<file path="src/rtl/pipe_stage_reg.sv">
// Inter-stage pipeline register with valid/ready handshake, optional skid entry,
// synchronous flush and a saturating backpressure counter.
module pipe_stage_reg #(
  parameter int DATA_W  = 96,
  parameter bit SKID_EN = 1'b1,
  parameter int CNT_W   = 16
) (
  input  logic              clk,
  input  logic              reset,
  input  logic              flush,
  input  logic              in_valid,
  output logic              in_ready,
  input  logic [DATA_W-1:0] in_data,
  output logic              out_valid,
  input  logic              out_ready,
  output logic [DATA_W-1:0] out_data,
  output logic [CNT_W-1:0]  stall_cycles
);

  typedef enum logic [1:0] {EMPTY = 2'd0, FULL = 2'd1, SKID = 2'd2} state_t;

  state_t            state;
  logic [DATA_W-1:0] main_data;
  logic              in_fire, out_fire;

  // Outputs are pure decodes of flops, so nothing downstream sees an input path.
  assign out_valid = (state != EMPTY);
  assign out_data  = main_data;
  assign in_fire   = in_valid && in_ready;
  assign out_fire  = out_valid && out_ready;

  generate
    if (SKID_EN) begin : g_skid
      logic [DATA_W-1:0] skid_data;

      // Ready drops one cycle after backpressure; the skid entry catches the in-flight word.
      assign in_ready = (state != SKID);

      always_ff @(posedge clk) begin
        if (reset || flush) begin
          state     <= EMPTY;
          main_data <= '0;
          skid_data <= '0;
        end else begin
          case (state)
            EMPTY: if (in_fire) begin
              state     <= FULL;
              main_data <= in_data;
            end
            FULL: begin
              if (in_fire && out_fire) begin
                main_data <= in_data;
              end else if (in_fire) begin
                state     <= SKID;
                skid_data <= in_data;
              end else if (out_fire) begin
                state <= EMPTY;
              end
            end
            SKID: if (out_fire) begin
              state     <= FULL;
              main_data <= skid_data;
            end
            default: state <= EMPTY;
          endcase
        end
      end
    end else begin : g_noskid
      assign in_ready = (state == EMPTY) || out_ready;

      always_ff @(posedge clk) begin
        if (reset || flush) begin
          state     <= EMPTY;
          main_data <= '0;
        end else if (in_fire) begin
          state     <= FULL;
          main_data <= in_data;
        end else if (out_fire) begin
          state <= EMPTY;
        end
      end
    end
  endgenerate

  // Flush deliberately leaves the counter alone; only reset clears it.
  always_ff @(posedge clk) begin
    if (reset)
      stall_cycles <= '0;
    else if (out_valid && !out_ready && (stall_cycles != {CNT_W{1'b1}}))
      stall_cycles <= stall_cycles + CNT_W'(1);
  end

endmodule
</file>
<file path="config.mk">
export PLATFORM = asap7
export DESIGN_NAME = pipe_stage_reg
export DESIGN_NICKNAME = d
export VERILOG_FILES = /design/src/rtl/pipe_stage_reg.sv
export SDC_FILE = /design/constraint.sdc
export NUM_CORES = 1
export LEC_CHECK = 0
export BUFFER_PORTS_ARGS = -buffer_cell BUFx2_ASAP7_75t_R
export CAP_MARGIN = 20
export CORE_UTILIZATION = 50
export CORNER = WC
export CTS_CLUSTER_DIAMETER = 40
export DETAILED_ROUTE_END_ITERATION = 8
export PLACE_DENSITY = 0.79
export SYNTH_ARGS = -nofsm -noshare
export SYNTH_HDL_FRONTEND = slang
export SYNTH_SLANG_ARGS = --single-unit
</file>
<file path="constraint.sdc">
# times in ps, capacitances in fF
create_clock -name clk -period 410 [get_ports clk]
set_input_delay 20.5 -clock clk [delete_from_list [all_inputs] [get_ports clk]]
set_output_delay 20.5 -clock clk [all_outputs]
set_load 0.5 [all_outputs]
</file>
==> results.md, run 1 <==
* Status: complete, but fails checks
* Failing checks: negative setup slack
* Hold Crit Class: in -> reg
* Port buffer count at 214
* Pwr dens at 5362 mW/mm^2
* CP endpoint kind: flop
* Vias in the first global route at around 12,000
* Flop pwr share at 0.471
* ANT cells at 0
* Logic gate share of total power at 0.166
* Remaining Overflow, GRT at 0
* Final HPWL DP at between 2000 and 2500 microns
* Syn_area_per_cell at around 0.12 sq um
* Clock skew at slightly above 10 ps
* Compound-cell area share of the yosys netlist at 0.2927
* Area grow syn2layout at 29.13%
* Root Driver: BUFx4
* Routed WL per cell at 2.061 microns
* Clk slew on worst S/H paths at approximately 25 ps
* Tcrit/Tclk final at 1.024
* Worst path arrival time at 536 ps
* Total chip power at 1.062 mW
* Post-synthesis cell count at 1,290
* Final wirelength at between 3000 and 4000 microns
* Pre-CTS setup slack at -22.55 ps
* Sequential area share after synthesis at 0.3992
* Placed Area at 163.3 sq um
* Crit-path max FO at 12
* Antenna viol nets, final at 0
* Via count at around 13,000
* Starting Density at 0.5089
* Buffer depth of the longest clock path at 3
* CTS buffer count at 26
* Worst relative slew slack at 0.3008
* DRT iter0 DRCs at 251
* Nets at 1,813
* Core footprint at 301.4 sq um
* DRC at 0
* Setup TNS at -434.9 ps
* Tmin final at approximately 420 ps
* Post-synth top area share at 0.3992
* Clock power frac at 0.364
* Largest family of logic cells by synthesized area: compound AO/OA/AOI/OAI gates
* Gpl congestion at 0.5479
* Final worst slack at -9.961 ps
* DR pass1 iterations at 5
* Layout cell share with drive strength beyond 1 at 0.5578
* Die Wd at 19.52 microns
* Sw frac at 0.2331
* Routed M3 length at 1910 microns
* Max-Cap Viols at 0
* Synth cell types at 29
* DIE AREA at 380.8 sq um
* Net Count, Synth at ~1,400
* Final setup vio count at 87
* Worst slew pin tran at 223.7 ps
* Leak Pwr at 2784 nW
* IO Pins at about 220
* Critical Path RT at between 500 and 600 ps
* Total Routing Usage GR at 0.1121
* CTS tree: built
* FMAX at around 2400 MHz
* Wl on M2 at approximately 1300 microns
* Later-pin clock latency in the skew report at between 100 and 150 ps
* Final instance area at 198.1 sq um
* Final design utilization at 0.6572
* CTS H-Tree Depth at 1
* Simple-Gate Fraction of Synth Area at 0.1449
* CP Launch Type: flop
* RSZ-0062 raised after global routing: yes
* Row cnt at 64
* First-pass GRT wire length at 5754 microns
* Internal Power at 0.8118 mW
* Setup CP Type: reg -> reg
* Die height at 19.52 microns
* Post-Syn Area at 153.4 sq um
* Synth top area cells: DFFHQNx1 40%, OA211x2 15%, BUFx2 8.2%
* DR WL M4 at 424 microns
* Slew Limit Fails at 0
* Psw at ~0.25 mW
* Adder and majority gate portion of the synthesized area at 0
* Final hold vios at 0
* Xor/xnor share of the synthesized area at 0
* Maximum VDD drop at between 0.002 and 0.0025 V
* Largest net degree at the start of global routing at 84
* Yosys reg bits at 210
* Vias per cell at 6.952
* Area leader, netlist: DFFHQNx1
* Clk sinks at 210
* Synth Warn # at 1
-- synthesized netlist by cell type --
master    instances
BUFx3            26
OR5x1             1
AOI211x1          1
AO21x1          106
INVx3             1
NOR3x1            6
AND5x1            3
OA21x2           98
AO22x1            1
NOR2x1          105
AOI21x1           2
BUFx4f            1
OR4x1             8
NAND2x1         101
OA211x2         199
AND4x1            2
AND2x2            4
OR3x1             4
AND3x1            5
AO211x2           1
OA31x2            2
DFFHQNx1        210
AO221x1           1
INVx1           213
AO32x1            1
BUFx2           172
OR2x2             7
AO31x2            4
BUFx6f            5
-- registers in the layout (all words and copies together), names as in the netlist --
name,cells
out_data,96
g_skid.skid_data,96
state,2
stall_cycles,16
-- placed cells by master, fill, tap and decap left out, types with 2 or more instances in the layout --
cell and count:
BUFx16f 5, OR2x2 7, NOR3x1 6, OA31x2 2
DFFHQNx1 209, INVx3 2, NAND2x2 2, BUFx5 3
AND3x1 5, BUFx8 26, AND2x2 4, AND4x1 2
BUFx4f 9, NAND2x1 99, OA21x2 98, AO31x2 4
OR3x1 4, NOR2x1 104, AND5x1 3, INVx1 213
BUFx6f 19, BUFx4 5, OR4x1 8, BUFx10 2
OA211x2 199, BUFx2 544, BUFx12f 16, AO21x1 105
AOI21x1 2, BUFx3 14
-- what timing repair did --
item	CTS	global route
gates cloned	2	12
pin swaps	1	11
endpoints found under the hold margin	206	3
setup endpoints to repair	87	189
resized for setup	24	69
hold buffers	296	3
setup buffers	1	8
-- worst max-delay path, stage by stage (launching register included) --
cell and delay (ps):
DFFHQNx3 116, BUFx3 44, OR4x1 71, BUFx6f 45, BUFx3 48, NAND2x1 23, OA211x2 42
-- power groups by stage --
stage          combinational [mW]  sequential [mW]  clock [mW]
3_5_place_dp                0.116            0.516           0
2_1_floorplan              0.0859            0.515           0
3_3_place_gp                0.115            0.516           0
6_report                    0.176            0.500       0.386
4_1_cts                     0.154            0.500       0.387
5_1_grt                     0.183            0.500       0.404
-- final timing paths --
check | start | to | slack [ps] | cells past startpoint
max reg2reg | state[0]$_SDFFE_PP0P_ | g_skid.skid_data[34]$_SDFFE_PP0P_ | -10 | 6
max | state[0]$_SDFFE_PP0P_ | g_skid.skid_data[34]$_SDFFE_PP0P_ | -10 | 6
min | in_data[37] | g_skid.skid_data[37]$_SDFFE_PP0P_ | 8 | 5
min reg2reg | out_data[50]$_SDFFE_PP0P_ | out_data[50]$_SDFFE_PP0P_ | 113 | 2
-- cells by family (layout without fill, tap and decap cells) --
group,after synthesis,in the layout
AND/OR/NAND/NOR,246,246
AO/OA/AOI/OAI,416,416
flip-flops,210,210
buffers and inverters,418,858
-- routing by layer --
layer / vias up / global-route usage / share of wire
M1: 4987 / - / -
M2: 6735 / 0.2445 / 0.34
M4: 203 / 0.02361 / 0.11
M6: 0 / 0 / 0
M5: 0 / 0.03539 / 0.048
M7: - / 0 / 0
M3: 991 / 0.2393 / 0.50
-- area by class of cell --
cell class,count,area [sq um]
fillers,1307,103.3
multi-input cells,662,67.30
flip-flops and latches,210,61.27
repair buffers,598,50.07
inverters,214,9.390
clock buffers,45,6.255
well taps,128,3.732
clock inverters,1,0.07290
-- stage by stage --
step | hold slack [ps] | cells
floorplan | 57.85 | 1290
global placement | 65.17 | 1490
detailed placement | 66.81 | 1490
CTS | 2.105 | 1835
global route | -0.1155 | 1858
finish | 7.542 | 1858
(Power assumes the default switching activity.)
==> inputs of run 2 (changes only) <==
--- a/config.mk
+++ b/config.mk
@@ -11,6 +11,7 @@
 export CORNER = WC
 export CTS_CLUSTER_DIAMETER = 40
 export DETAILED_ROUTE_END_ITERATION = 8
+export MAX_ROUTING_LAYER = M5
 export PLACE_DENSITY = 0.79
 export SYNTH_ARGS = -nofsm -noshare
 export SYNTH_HDL_FRONTEND = slang
==> run 2 against run 1 <==
The flow still finishes with violations (negative setup slack). Clock power is 1% higher. Via count about the same. Cell area is 0.13% lower. Cell count unchanged. Critical endpoint is now out_data[79]$_SDFFE_PP0P_. Clock skew grew 1.4 ps. Maximum frequency up 1.9%. Sequential share of layout area is essentially flat. Critical path depth stayed put. Register-to-register slack better by 8 ps. Die area unchanged.
==> results.md, run 2 (synthesis gave the netlist of run 1 again) <==
* Largest net degree at the start of global routing at 80 (was 84)
* RSZ-0062 raised after global routing: yes (unchanged)
* Final wirelength at 3834 microns (was 3829 microns)
* DR pass1 iterations at 4 (was 5)
* Final worst slack at -2.138 ps (was -9.961 ps)
* Buffer depth of the longest clock path at 3 (unchanged)
* Post-Place Cells at 1,492 (was 1,490)
* Worst path arrival time at 546 ps (was 536 ps)
* Total chip power at 1.065 mW (was 1.062 mW)
* ANT cells at 0 (unchanged)
* Worst relative slew slack at 0.3985 (was 0.3008)
* Root Driver: BUFx4 (unchanged)
* Later-pin clock latency in the skew report at 143 ps (was 142 ps)
* DRT iter0 DRCs at 325 (was 251)
* Worst slew pin tran at 192.5 ps (was 223.7 ps)
* Routed WL per cell at 2.064 microns (was 2.061 microns)
* CP Launch Type: flop (unchanged)
* CP endpoint kind: flop (unchanged)
* Remaining Overflow, GRT at 0 (unchanged)
* DRC at 0 (unchanged)
* Vias in the first global route at 11,920 (was 12,190)
* Final setup vio count at 8 (was 87)
* Pre-CTS setup slack at -20.91 ps (was -22.55 ps)
* Leak Pwr at 2777 nW (was 2784 nW)
* Commonest cells after routing, fill and taps aside: 548 x BUFx2, 213 x INVx1, 209 x DFFHQNx1 (was 544 x BUFx2, 213 x INVx1, 209 x DFFHQNx1)
* Starting Density at 0.5089 (unchanged)
* Die Wd at 19.52 microns (unchanged)
* Final hold slack at 8.344 ps (was 7.542 ps)
* Gpl congestion at 0.5830 (was 0.5479)
* FMAX at 2426 MHz (was 2381 MHz)
* Final HPWL DP at 2022 microns (was 2016 microns)
* DIE AREA at 380.8 sq um (unchanged)
* Clk slew on worst S/H paths at 24 ps (was 25 ps)
* Crit-path max FO at 13 (was 12)
* Die height at 19.52 microns (unchanged)
* Clk sinks at 210 (unchanged)
* Max-Cap Viols at 0 (unchanged)
* R2r setup slk at -2 ps (was -10 ps)
* Hold Path Stages at 5 (unchanged)
* Status: complete, but fails checks (unchanged)
* Row cnt at 64 (unchanged)
* Via count at 12,910 (was 12,920)
* Slew Limit Fails at 0 (unchanged)
* Vias per cell at 6.950 (was 6.952)
* Setup TNS at -5.576 ps (was -434.9 ps)
* Total Routing Usage GR at 0.1458 (was 0.1121)
* Hold Crit Class: in -> reg (unchanged)
* Clock skew at 11.73 ps (was 10.34 ps)
* Nets at 1,813 (unchanged)
* Area grow syn2layout at 28.96% (was 29.13%)
* Leading cell type in the layout, fill and taps excluded: BUFx2 (unchanged)
* Tcrit/Tclk final at 1.005 (was 1.024)
* Tmin final at 412.1 ps (was 420.0 ps)
* Antenna viol nets, final at 0 (unchanged)
* Post-Layout Cell Count at 1,858 (unchanged)
* Critical Path RT at 544 ps (was 526 ps)
* IO Pins at 215 (unchanged)
* Setup CP Type: reg -> reg (unchanged)
* Final hold vios at 0 (unchanged)
* Core footprint at 301.4 sq um (unchanged)
* Failing checks: negative setup slack (unchanged)
* Pwr dens at 5386 mW/mm^2 (was 5362 mW/mm^2)
* CTS buffer count at 26 (unchanged)
* First-pass GRT wire length at 5746 microns (was 5754 microns)
* CTS H-Tree Depth at 1 (unchanged)
* Layout cell share with drive strength beyond 1 at 0.5590 (was 0.5578)
* CTS tree: built (unchanged)
* Maximum VDD drop at 0.002154 V (was 0.002173 V)
* Port buffer count at 214 (unchanged)
* Path depth of the worst reg2reg path at 6 (unchanged)
run 2: worst max-delay path, stage by stage (launching register included):
cell and delay (ps):
DFFHQNx3 119, OA211x2 60, AO21x2 49, BUFx6f 40
BUFx6f 38, OA211x2 58, OA21x2 37
run 2: worst paths after layout:
check	from	endpoint
max	state[0]$_SDFFE_PP0P_	out_data[79]$_SDFFE_PP0P_
min reg2reg	out_data[20]$_SDFFE_PP0P_	out_data[20]$_SDFFE_PP0P_
min	in_data[56]	g_skid.skid_data[56]$_SDFFE_PP0P_
max reg2reg	state[0]$_SDFFE_PP0P_	out_data[79]$_SDFFE_PP0P_
run 2: what timing repair did:
| item | 4_1_cts | 5_1_grt |
|---|---|---|
| setup buffers | 2 | 6 |
| endpoints found under the hold margin | 206 | 5 |
| setup endpoints to repair | 92 | 162 |
| resized for setup | 27 | 67 |
| cloned | 3 | 9 |
| hold buffers | 295 | 5 |
| pin swaps | 1 | 11 |
run 2: layer usage:
layer / wire length (microns) / up-vias / part of all wire / global-route usage
M6: 0 / 0 / 0 / -
M3: 1923 / 915 / 0.50 / 0.2395
M2: 1358 / 6821 / 0.35 / 0.2500
M7: 0 / - / 0 / -
M5: 171 / 0 / 0.045 / 0.03252
M4: 380 / 191 / 0.099 / 0.02005
M1: - / 4987 / - / -
run 2: area by class of cell:
type | count | area, sq um
Clock buffer | 45 | 6.342
Clock inverter | 1 | 0.07290
Fill cell | 1250 | 103.6
Inverter | 214 | 9.390
Multi-Input combinational cell | 662 | 67.37
Sequential cell | 210 | 61.27
Tap cell | 128 | 3.732
Timing Repair Buffer | 598 | 49.64
run 2: metrics by stage:
step / utilization / instance area [sq um]
floorplan: - / 153.4
global placement: 0.5424 / 163.5
detailed placement: 0.5424 / 163.5
CTS: 0.6399 / 192.9
global route: 0.6563 / 197.8
finish: 0.6563 / 197.8
run 2: where the power goes:
part | switching (mW) | internal, mW | total [mW] | leakage (nW)
clock | 0.171 | 0.220 | 0.391 | 114
combinational | 0.0696 | 0.102 | 0.174 | 2120
sequential | 0.00741 | 0.492 | 0.500 | 539
total | 0.248 | 0.815 | 1.07 | 2780
==> inputs of run 3 (changes only) <==
--- a/config.mk
+++ b/config.mk
@@ -13,6 +13,7 @@
 export DETAILED_ROUTE_END_ITERATION = 8
 export MAX_ROUTING_LAYER = M5
 export PLACE_DENSITY = 0.79
+export SKIP_LAST_GASP = 1
 export SYNTH_ARGS = -nofsm -noshare
 export SYNTH_HDL_FRONTEND = slang
 export SYNTH_SLANG_ARGS = --single-unit
==> run 3 against run 2 <==
Routed wire length fell by 0.16%. Combinational power about the same. Clock-buffer cell count unchanged. Non-clock buffer count stayed put. Hold slack better by 0.19 ps. The run still ends with negative setup slack unresolved. Total power hardly changed. Sequential power about the same.
==> results.md, run 3 (synthesis gave the netlist of run 1 again) <==
* Status: complete, but fails checks (unchanged)
* Failing checks: negative setup slack (unchanged)
* Worst slew pin tran at 187.4 ps (was 192.5 ps)
* Setup CP Type: reg -> reg (unchanged)
* Routed WL per cell at 2.060 microns (was 2.064 microns)
* Leak Pwr at 2767 nW (was 2777 nW)
* Clk sinks at 210 (unchanged)
* Clock skew at 11.21 ps (was 11.73 ps)
* Post-Layout Cell Count at 1,858 (unchanged)
* Post-Place Cells at 1,492 (unchanged)
* Final wirelength at 3828 microns (was 3834 microns)
* Final hold vios at 0 (unchanged)
* CTS tree: built (unchanged)
* CTS buffer count at 26 (unchanged)
* Nets at 1,813 (unchanged)
* Final worst slack at -2.775 ps (was -2.138 ps)
* Final hold slack at 8.531 ps (was 8.344 ps)
* Pwr dens at 5390 mW/mm^2 (was 5386 mW/mm^2)
* Antenna viol nets, final at 0 (unchanged)
* Worst path depth at 7 (was 6)
* IO Pins at 215 (unchanged)
* Core footprint at 301.4 sq um (unchanged)
* DR pass1 iterations at 4 (unchanged)
* Hold Crit Class: in -> reg (unchanged)
* Hold Path Stages at 5 (unchanged)
* Path depth of the worst reg2reg path at 7 (was 6)
* Total Routing Usage GR at 0.1459 (was 0.1458)
* CTS H-Tree Depth at 1 (unchanged)
* Gpl congestion at 0.5830 (unchanged)
* Root Driver: BUFx4 (unchanged)
* DRC at 0 (unchanged)
* Die Wd at 19.52 microns (unchanged)
* DRT iter0 DRCs at 349 (was 325)
* CP max stage cell: DFFHQNx3 (unchanged)
* Crit-path max FO at 8 (was 13)
* RSZ-0062 raised after global routing: yes (unchanged)
* ANT cells at 0 (unchanged)
* Worst path arrival time at 530 ps (was 546 ps)
* Clk slew on worst S/H paths at 25 ps (was 24 ps)
* Row cnt at 64 (unchanged)
* Via count at 12,830 (was 12,910)
* Tmin final at 412.8 ps (was 412.1 ps)
* Later-pin clock latency in the skew report at 142 ps (was 143 ps)
* CP max stage delay at 118 ps (was 119 ps)
* Largest net degree at the start of global routing at 80 (unchanged)
* Buf/Inv on CP at 3 (was 2)
* Die height at 19.52 microns (unchanged)
* Starting Density at 0.5089 (unchanged)
* Slew Limit Fails at 0 (unchanged)
* Vias per cell at 6.904 (was 6.950)
* DIE AREA at 380.8 sq um (unchanged)
* Commonest cells after routing, fill and taps aside: 548 x BUFx2, 213 x INVx1, 209 x DFFHQNx1 (unchanged)
* Cells along the critical path: OA211x2, AO21x2, BUFx12f, BUFx10, BUFx3, NOR2x1, OA21x2 (was OA211x2, AO21x2, BUFx6f, BUFx6f, OA211x2, OA21x2)
* Leading cell type in the layout, fill and taps excluded: BUFx2 (unchanged)
* FMAX at 2423 MHz (was 2426 MHz)
* CP endpoint kind: flop (unchanged)
* Pre-CTS setup slack at -20.91 ps (unchanged)
* First-pass GRT wire length at 5749 microns (was 5746 microns)
* Remaining Overflow, GRT at 0 (unchanged)
* Final HPWL DP at 2022 microns (unchanged)
* CP Launch Type: flop (unchanged)
* Max-Cap Viols at 0 (unchanged)
* Buffer depth of the longest clock path at 3 (unchanged)
* Port buffer count at 214 (unchanged)
* Final setup vio count at 13 (was 8)
* Vias in the first global route at 11,920 (about the same)
* Area grow syn2layout at 28.74% (was 28.96%)
* Maximum VDD drop at 0.002160 V (was 0.002154 V)
* Cell family with most CP delay: compound AO/OA/AOI/OAI gates (unchanged)
* Worst relative slew slack at 0.4144 (was 0.3985)
* Critical Path RT at 527 ps (was 544 ps)
* Layout cell share with drive strength beyond 1 at 0.5578 (was 0.5590)
* Tcrit/Tclk final at 1.007 (was 1.005)
[run 3: cell type report]
class | count | area (sq um)
clock buffers | 45 | 6.342
multi-input cells | 662 | 67.30
fillers | 1257 | 103.9
repair buffers | 598 | 49.38
clock inverters | 1 | 0.07290
well taps | 128 | 3.732
inverters | 214 | 9.390
flip-flops and latches | 210 | 61.27
[run 3: worst paths after layout]
path                        startpoint                               end  slack [ps]
max              state[0]$_SDFFE_PP0P_         out_data[63]$_SDFFE_PP0P_          -3
min reg2reg  out_data[20]$_SDFFE_PP0P_         out_data[20]$_SDFFE_PP0P_         114
min                         in_data[7]  g_skid.skid_data[7]$_SDFFE_PP0P_           9
max reg2reg      state[0]$_SDFFE_PP0P_         out_data[63]$_SDFFE_PP0P_          -3
[run 3: metal layers]
| metal | vias to the layer above | routed length, microns | global-route usage |
|---|---|---|---|
| M2 | 6750 | 1344 | 0.2502 |
| M4 | 187 | 387 | 0.02005 |
| M6 | 0 | 0 | - |
| M1 | 4987 | - | - |
| M5 | 0 | 171 | 0.03252 |
| M7 | - | 0 | - |
| M3 | 904 | 1924 | 0.2395 |
[run 3: worst register-to-register path, stage by stage (launching register included)]
cell	delay, ps
DFFHQNx3	118
OA211x2	60
AO21x2	49
BUFx12f	37
BUFx10	46
BUFx3	30
NOR2x1	16
OA21x2	33
[run 3: power by group]
group | leakage (nW) | internal [mW] | switching [mW]
Clock | 114 | 0.220 | 0.171
Combinational | 2110 | 0.102 | 0.0694
Sequential | 539 | 0.492 | 0.00740
[run 3: metrics by stage]
step	setup TNS, ps	utilization	instance area (sq um)	power, mW
finish	-14.06	0.6552	197.5	1.064
global route	-458.1	0.6552	197.5	1.091
CTS	-251.7	0.6395	192.7	1.047
detailed placement	-817.0	0.5424	163.5	0.6319
global placement	-585.9	0.5424	163.5	0.6309
floorplan	0	-	153.4	0.6011
[run 3: repair_timing]
action | 4_1_cts | 5_1_grt
setup endpoints to repair | 92 | 161
hold buffers | 295 | 5
pin swaps | 1 | 8
setup buffers | 2 | 6
hold endpoints to repair | 206 | 5
gates cloned | 3 | 9
gates resized for setup | 25 | 62
